### src/rtl/alu_fu_pkg.sv
// Shared types and limits for the alu_fu scalar functional unit.
package alu_fu_pkg;

  typedef enum logic [2:0] {
    ALU_ADD = 3'd0,
    ALU_SUB = 3'd1,
    ALU_AND = 3'd2,
    ALU_OR  = 3'd3,
    ALU_XOR = 3'd4,
    ALU_SLT = 3'd5,
    ALU_SLL = 3'd6,
    ALU_SRL = 3'd7
  } alu_op_e;

  localparam int MIN_WIDTH  = 8;
  localparam int MAX_WIDTH  = 64;
  localparam int MAX_STAGES = 4;

endpackage

### src/rtl/alu_fu_core.sv
// Combinational ALU datapath for alu_fu.
// Define ALU_FU_SATURATE_EN to clamp ADD/SUB results on signed overflow.
module alu_fu_core
  import alu_fu_pkg::*;
#(
  parameter int WIDTH = 32
) (
  input  alu_op_e          op,
  input  logic [WIDTH-1:0] a,
  input  logic [WIDTH-1:0] b,
  output logic [WIDTH-1:0] result,
  output logic             carry
);

  localparam int SHW = $clog2(WIDTH);

  logic [WIDTH:0]   sum;
  logic [WIDTH:0]   diff;
  logic [SHW-1:0]   shamt;
  logic [WIDTH-1:0] add_res;
  logic [WIDTH-1:0] sub_res;

  assign sum   = {1'b0, a} + {1'b0, b};
  assign diff  = {1'b0, a} - {1'b0, b};
  assign shamt = b[SHW-1:0];

`ifdef ALU_FU_SATURATE_EN
  logic [WIDTH-1:0] max_pos;
  logic [WIDTH-1:0] min_neg;
  logic             add_ovf;
  logic             sub_ovf;

  assign max_pos = {1'b0, {(WIDTH-1){1'b1}}};
  assign min_neg = {1'b1, {(WIDTH-1){1'b0}}};
  // Overflow direction always follows the sign of a.
  assign add_ovf = (a[WIDTH-1] == b[WIDTH-1]) && (sum[WIDTH-1]  != a[WIDTH-1]);
  assign sub_ovf = (a[WIDTH-1] != b[WIDTH-1]) && (diff[WIDTH-1] != a[WIDTH-1]);
  assign add_res = add_ovf ? (a[WIDTH-1] ? min_neg : max_pos) : sum[WIDTH-1:0];
  assign sub_res = sub_ovf ? (a[WIDTH-1] ? min_neg : max_pos) : diff[WIDTH-1:0];
`else
  assign add_res = sum[WIDTH-1:0];
  assign sub_res = diff[WIDTH-1:0];
`endif

  always_comb begin
    result = '0;
    carry  = 1'b0;
    case (op)
      ALU_ADD: begin
        result = add_res;
        carry  = sum[WIDTH];
      end
      ALU_SUB: begin
        result = sub_res;
        carry  = ~diff[WIDTH];
      end
      ALU_AND: result = a & b;
      ALU_OR:  result = a | b;
      ALU_XOR: result = a ^ b;
      ALU_SLT: result = {{(WIDTH-1){1'b0}}, ($signed(a) < $signed(b))};
      ALU_SLL: result = a << shamt;
      ALU_SRL: result = a >> shamt;
      default: result = '0;
    endcase
  end

endmodule

### src/rtl/alu_fu.sv
// Pipelined scalar ALU FU with valid/ready handshake and on_off flush.
// Optional build macro: ALU_FU_SATURATE_EN (signed saturation on ADD/SUB).
module alu_fu
  import alu_fu_pkg::*;
#(
  parameter int WIDTH  = 32,
  parameter int STAGES = 2
) (
  input  logic             clk,
  input  logic             reset,
  input  logic             on_off,
  input  logic             in_valid,
  output logic             in_ready,
  input  logic [2:0]       op,
  input  logic [WIDTH-1:0] a,
  input  logic [WIDTH-1:0] b,
  output logic             out_valid,
  input  logic             out_ready,
  output logic [WIDTH-1:0] c,
  output logic             carry,
  output logic             ack
);

  logic [WIDTH-1:0]  core_result;
  logic              core_carry;
  logic [STAGES-1:0] stage_valid;
  logic [STAGES-1:0] stage_carry;
  logic [WIDTH-1:0]  stage_data [STAGES];
  logic              advance;

  alu_fu_core #(
    .WIDTH(WIDTH)
  ) u_core (
    .op    (alu_op_e'(op)),
    .a     (a),
    .b     (b),
    .result(core_result),
    .carry (core_carry)
  );

  assign out_valid = on_off && stage_valid[STAGES-1];
  // Global stall: nothing moves while the tail result waits on downstream.
  assign in_ready  = reset && on_off && !(out_valid && !out_ready);
  assign advance   = in_ready;

  always_ff @(posedge clk or negedge reset) begin
    if (!reset) begin
      stage_valid <= '0;
      stage_carry <= '0;
      for (int k = 0; k < STAGES; k++) stage_data[k] <= '0;
    end else if (!on_off) begin
      stage_valid <= '0;
    end else if (advance) begin
      stage_valid[0] <= in_valid;
      stage_carry[0] <= core_carry;
      stage_data[0]  <= core_result;
      for (int k = 1; k < STAGES; k++) begin
        stage_valid[k] <= stage_valid[k-1];
        stage_carry[k] <= stage_carry[k-1];
        stage_data[k]  <= stage_data[k-1];
      end
    end
  end

  assign c     = out_valid ? stage_data[STAGES-1] : '0;
  assign carry = out_valid && stage_carry[STAGES-1];
  assign ack   = out_valid && out_ready;

endmodule
### config.mk
export PLATFORM = ihp-sg13g2
export DESIGN_NAME = alu_fu
export DESIGN_NICKNAME = d
export VERILOG_FILES = /design/src/rtl/alu_fu_pkg.sv /design/src/rtl/alu_fu_core.sv /design/src/rtl/alu_fu.sv
export SDC_FILE = /design/constraint.sdc
export NUM_CORES = 1
export LEC_CHECK = 0
export BUFFER_PORTS_ARGS = -buffer_cell sg13g2_buf_1
export CAP_MARGIN = 0
export CORE_MARGIN = 35
export CORE_UTILIZATION = 60
export CTS_CLUSTER_SIZE = 7
export DETAILED_ROUTE_END_ITERATION = 10
export HOLD_SLACK_MARGIN = 0.08
export PLACE_DENSITY = 0.76
export REMOVE_ABC_BUFFERS = 1
export SLEW_MARGIN = 25
export SYNTH_ARGS = -nofsm -noshare
export SYNTH_HDL_FRONTEND = slang
export SYNTH_SLANG_ARGS = --single-unit
### constraint.sdc
create_clock -name clk -period 2.3 [get_ports clk]
set_input_delay 0.115 -clock clk [delete_from_list [all_inputs] [get_ports clk]]
set_output_delay 0.115 -clock clk [all_outputs]
set_load 0.05 [all_outputs]
## After elaboration in Yosys (flattened, before gate mapping)

Index checks and enable logic that the tools add are counted.

- Bits in registers: 68
- Output and inout bits: 36
- Input port bits: 72
- Logic and storage cells: 36

- Shifts and indexed selects: 2
- Equality and inequality tests: 8
- Reductions and logical operators: 10
- Multiplexer cells: 5
- Magnitude comparators: 1
- Add/sub/neg operators: 2
- Bitwise gates (word level): 4

Operator list:

| operator | number |
|---|---|
| 32-bit case mux with 8 select lines | 1 |
| 32-bit by 32-bit adder with 33-bit output | 1 |
| 32-bit by 32-bit subtractor with 33-bit output | 1 |
| 32-bit AND | 1 |
| 32-bit < comparator | 1 |
| 32-bit 2-to-1 mux | 1 |
| 32-bit OR | 1 |
| 32-bit by 5-bit left shift with 32-bit output | 1 |
| 32-bit by 5-bit right shift with 32-bit output | 1 |
| 32-bit XOR | 1 |
| 3-bit equality test, second input constant | 4 |
| 3-bit by 2-bit equality test with 1-bit output, second input constant | 2 |
| 1-bit logical AND | 6 |
| 2-bit 2-to-1 mux | 2 |
| 3-bit by 1-bit equality test with 1-bit output, second input constant | 1 |
| 3-bit logical NOT | 1 |
| 1-bit logical NOT | 2 |
| 2-bit by 1-bit inequality test with 1-bit output, second input constant | 1 |
| 1-bit case mux with 2 select lines | 1 |
| 2-bit AND reduction | 1 |
| 1-bit NOT | 1 |

## Logic depth before layout (Yosys ltp)

- Word-level depth: 6
- Mapped depth: 18
- Mapped depth without buffers: 14

## By module

From an unflattened synthesis, not the netlist that was laid out.

- Cell total of the unflattened synthesis: 1,504
- Area, all modules: 18,006.5 µm²

Modules (own cells, without submodules):

| module | sequential area each (µm²) | times used | cells an instance | area each (µm²) |
|---|---|---|---|---|
| alu_fu_core | 0.0 | 1 | 1,314 | 12,752.0 |
| alu_fu | 3,331.2 | 1 | 190 | 5,254.5 |

## Worst setup path before layout

Ideal clock, no wire load.

- Path kind: input -> register
- Start: input port a[6]
- End: register stage_data[59] (netlist name)
- Path buffers: 2
- Slack: 0.355 ns
- Library setup time: 0.128 ns
- Cell stages on the path: 16
- Data arrival time: 1.817 ns
- Path through: buf_4 > xor2_1 > a221oi_1 > nand4_1 > a21oi_2 > or4_1 > o21ai_1 > buf_4 > a21o_2 > a221oi_1 > o21ai_1 > a22oi_1 > o21ai_1 > and3_1 > or3_1 > a22oi_1

- Cells in the longest elaborated chain, start to end: 2
- Elaborated cells between the ends (all ways): 5
- Classes of those cells: add/sub (2); shift (2); mux (1)

RTL lines:

| item | line | RTL |
|---|---|---|
| from (decl) | alu_fu.sv:15 | `input logic [WIDTH-1:0] a,` |
| 32-bit by 32-bit subtractor with 33-bit output, or another cell as far along | alu_fu_core.sv:24 | `assign diff = {1'b0, a} - {1'b0, b};` |
| 32-bit case mux with 8 select lines (*) | alu_fu_core.sv:48 | `case (op)` |
| to (signal, indexed assignment) | alu_fu.sv:60 | `stage_data[k] <= stage_data[k-1];` |
| to (decl) | alu_fu.sv:28 | `logic [WIDTH-1:0] stage_data [STAGES];` |

Every way passes the cells marked *; elsewhere a longest branch is shown, timed or not.
A chain may end at the register's enable or synchronous reset.

## Worst setup path after layout

- Start: input port b[0]
- End: register stage_data[32] (netlist name)

- Cells in the longest elaborated chain, start to end: 2
- Elaborated cells between the ends (all ways): 9
- Classes of those cells: add/sub (2); order compare (1); shift (2); mux (1); bitwise (3)

RTL lines:

| item | line | RTL |
|---|---|---|
| from (decl) | alu_fu.sv:16 | `input logic [WIDTH-1:0] b,` |
| 32-bit by 32-bit subtractor with 33-bit output, or another cell as far along | alu_fu_core.sv:24 |  |
| 32-bit case mux with 8 select lines (*) | alu_fu_core.sv:48 |  |

Marks and branches as above.

==> summary.md <==
| Metric | Value |
|---|---|
| Relative slew slack | `79.4%` |
| I/O pin total | `roughly 110` |
| Number of inserted diodes | `0` |
| Placed wire-length estimate | `around 43000 um` |
| Post-route cell area | `20100 um2` |
| Well tap count | `0` |
| Mapped cell area | `roughly 18000 um2` |
| Worst hold margin | `0.101 ns` |
| Dpl cells | `between 1500 and 2000` |
| Die W | `approximately 240 um` |
| Critical setup path kind | `input pin to flop` |
| # setup viols final | `0` |
| Die area | `just under 60000 um2` |
| RSZ-0062 raised after global routing | `no` |
| Pins Over Slew Limit | `0` |
| Tot GR Track Use | `roughly 11%` |
| GRT overflow | `0` |
| Total Nets Final | `about 1800` |
| Hold Crit Class | `input pin to flop` |
| Mean post-synth cell area | `between 10 and 15 um2` |
| First-pass GRT wire length | `approximately 77000 um` |
| Vias in the first global route | `between 10000 and 15000` |
| ANT nets after route | `0` |
| Tightest Pin Transition | `about 0.52 ns` |
| Initial DRC count | `~1100` |
| Post-Route Skew | `around 0.0068 ns` |
| Final non-filler cell total | `approximately 1800` |
| Status | `finished, violations left` |
| Pwr dens | `around 240 nW/um2` |
| Clock slew at reported path FFs | `~0.03 ns` |
| Area delta synth->final | `10.2%` |
| FILL cells | `about 1700` |
| Via Count | `between 10000 and 15000` |
| Count of max-cap constraint violations | `0` |
| Routed Metal2 length | `22100 um` |
| Detailed-route wire length | `slightly above 50000 um` |
| CTS tree | `done` |
| Fmax | `between 0.4 and 0.5 GHz` |
| Yosys cell types | `39` |
| # port buffers | `107` |
| Tmin final | `about 2.1 ns` |
| CTS Buffer Depth | `2` |
| Synthesis Warnings | `1` |
| Critical path arrival | `between 2 and 2.5 ns` |
| Fin crit share | `91.6%` |
| Routability-driven placement congestion ratio | `about 0.63` |
| P_leak | `around 690 nW` |
| Clock latency on the worst-skew pair | `about 0.30 ns` |
| Area contributors post-synth | `dfrbpq_1, o21ai_1, mux2_1, a21oi_1, nor2_1` |
| DRC viols | `0` |
| Area leader, netlist | `dfrbpq_1` |
| Initial antenna violation count | `0` |
| Top cell type's share of synthesized area | `between 10% and 20%` |
| Commonest non-fill, non-tap cell in the layout | `buf_1` |
| Initial Util | `about three fifths` |
| Synthesized flop and latch total | `68` |
| Pins over their fanout limit | `1` |
| Die Ht | `about 240 um` |
| Hold Vio Cnt, Final | `0` |
| Top FF cell, synth | `dfrbpq_1` |
| Crit path buf inv count | `3` |
| Metal3 Wirelength | `23900 um` |
| Crit path largest cell delay | `around 0.23 ns` |
| Sequential share of the synthesized area | `a little under a fifth` |
| Avg WL per Cell | `around 29 um` |
| Worst Setup End Kind | `flop` |
| Placed inst area | `about 19000 um2` |
| Critical Path Source Type | `input pin` |
| Core region area | `approximately 30000 um2` |
| Post-synthesis cell count | `1568` |
| Row cnt | `45` |
| Share of layout cells above drive strength 1 | `under 10%` |
| H-Tree Depth | `4` |
| Leading cell types in the layout, fill and taps excluded | `buf_1, o21ai_1, nor2_1` |
| First drt pass iteration count | `5` |
| Violated checks | `max-fanout violations` |
| # clock sinks | `68` |
| Peak VDD IR | `7.13 mV` |
| CP Cell Sequence | `buf_2 -> buf_1 -> nand2b_2 -> a21oi_2 -> o21ai_1 -> a221oi_1 -> nand3_1 -> buf_4 -> a22oi_1 -> nand4_1 -> nand4_1 -> a22oi_1 -> a22oi_1 -> o21ai_1 -> and3_1 -> o21ai_1 -> nor2b_2` |
| Total negative slack | `0 ns` |
| Metal4 routed WL | `about 4400 um` |
| Largest net degree at the start of global routing | `17` |
| CTS Root Cell | `buf_8` |
| Maximum fanout along the worst path | `5` |
| Cts bufs inserted | `17` |
| Routed vias/inst | `roughly 6.8` |
| Critical Path RT | `2.47 ns` |
| Delay-heaviest family, CP | `compound AO/OA/AOI/OAI gates` |
| Highest metal used | `Metal5` |
| Final Power | `slightly below 5 mW` |
| Critical Path Slowest Stage Cell | `a221oi_1` |
## state kept, by name, indices dropped and copies added, names as in the netlist
| register | cells |
|---|---|
| stage_carry | 2 |
| stage_data | 64 |
| stage_valid | 2 |
## report_power, final
group,switching (mW),internal [mW],total (mW)
clock network,0.425,1.05,1.48
registers,0.0549,1.86,1.92
logic,0.922,0.578,1.50
## cell type report
| type | instances | area, um2 | area share [%] |
|---|---|---|---|
| clock inverter | 12 | 65.3 | 0.325 |
| sequential | 68 | 3330 | 16.6 |
| multi-input combinational | 1232 | 12800 | 63.6 |
| inverter | 88 | 483 | 2.40 |
| timing repair buffer | 356 | 2690 | 13.4 |
| clock buffer | 17 | 749 | 3.73 |
## tightest hold or removal path: cells and delay by family
| family | cells | cell delay, ns |
|---|---|---|
| buf+inv | 1 | 0.07 |
| simple gates | 2 | 0.10 |
| compound gates | 1 | 0.08 |
## metal layers
layer   vias up  GRT usage, %
Metal3      737          19.0
Metal5        -         0.258
Metal4       73         0.504
Metal1     5855             -
Metal2     5399          25.6
## timing repair
item	CTS	global route
gates resized for setup	0	1
hold buffers	3	0
setup buffers	0	1
endpoints found under the setup margin	0	7
endpoints found under the hold margin	2	0
## cell usage after synthesis (2+ instances only)
cell type,instances
dfrbpq_1,68
a21o_2,2
mux4_1,2
a221oi_1,62
nor2b_2,4
a21oi_2,7
nand4_1,11
nor2b_1,50
nand3_1,33
xor2_1,29
nor2_1,161
xnor2_1,36
o21ai_1,219
or2_1,11
and4_1,2
a21o_1,24
inv_2,2
nand3b_1,4
or4_1,3
buf_4,15
buf_16,2
nand2b_1,25
nor3_1,28
or3_1,2
and3_1,10
nand2_1,142
nor4_2,2
inv_1,86
buf_1,141
mux2_1,109
nand2b_2,4
a22oi_1,47
nor2_2,2
buf_8,8
a21oi_1,134
and2_1,65
buf_2,14
## path summary, 6_finish.rpt
path	to	startpoint	depth (start not counted)	slack, ns
max	stage_data[32]	b[0]	17	0.19
min reg2reg	stage_data[28]	stage_data[28]	2	0.28
min	stage_valid[1]	out_ready	4	0.10
max in group asynchronous	stage_data[50]	reset	4	1.49
max reg2reg	stage_data[38]	stage_valid[1]	10	0.55
min in group asynchronous	stage_data[30]	reset	2	0.27
## cell families after synthesis
kind of cell | count (synthesis) | synth area share [%]
simple gates | 561 | 25.9
compound gates | 495 | 27.7
xor+xnor | 65 | 5.18
flops | 68 | 18.3
mux | 111 | 11.3
buf+inv | 268 | 11.7
## per-stage QoR
step | util (%) | setup WS [ns]
final | 67.8 | 0.192
after global routing | 67.8 | 0.0427
after floorplan | - | -1.89
after global placement | 64.8 | -0.123
after detailed placement | 64.8 | -0.180
after CTS | 67.7 | 0.119
No activity file was read; power rests on OpenSTA's default activity.
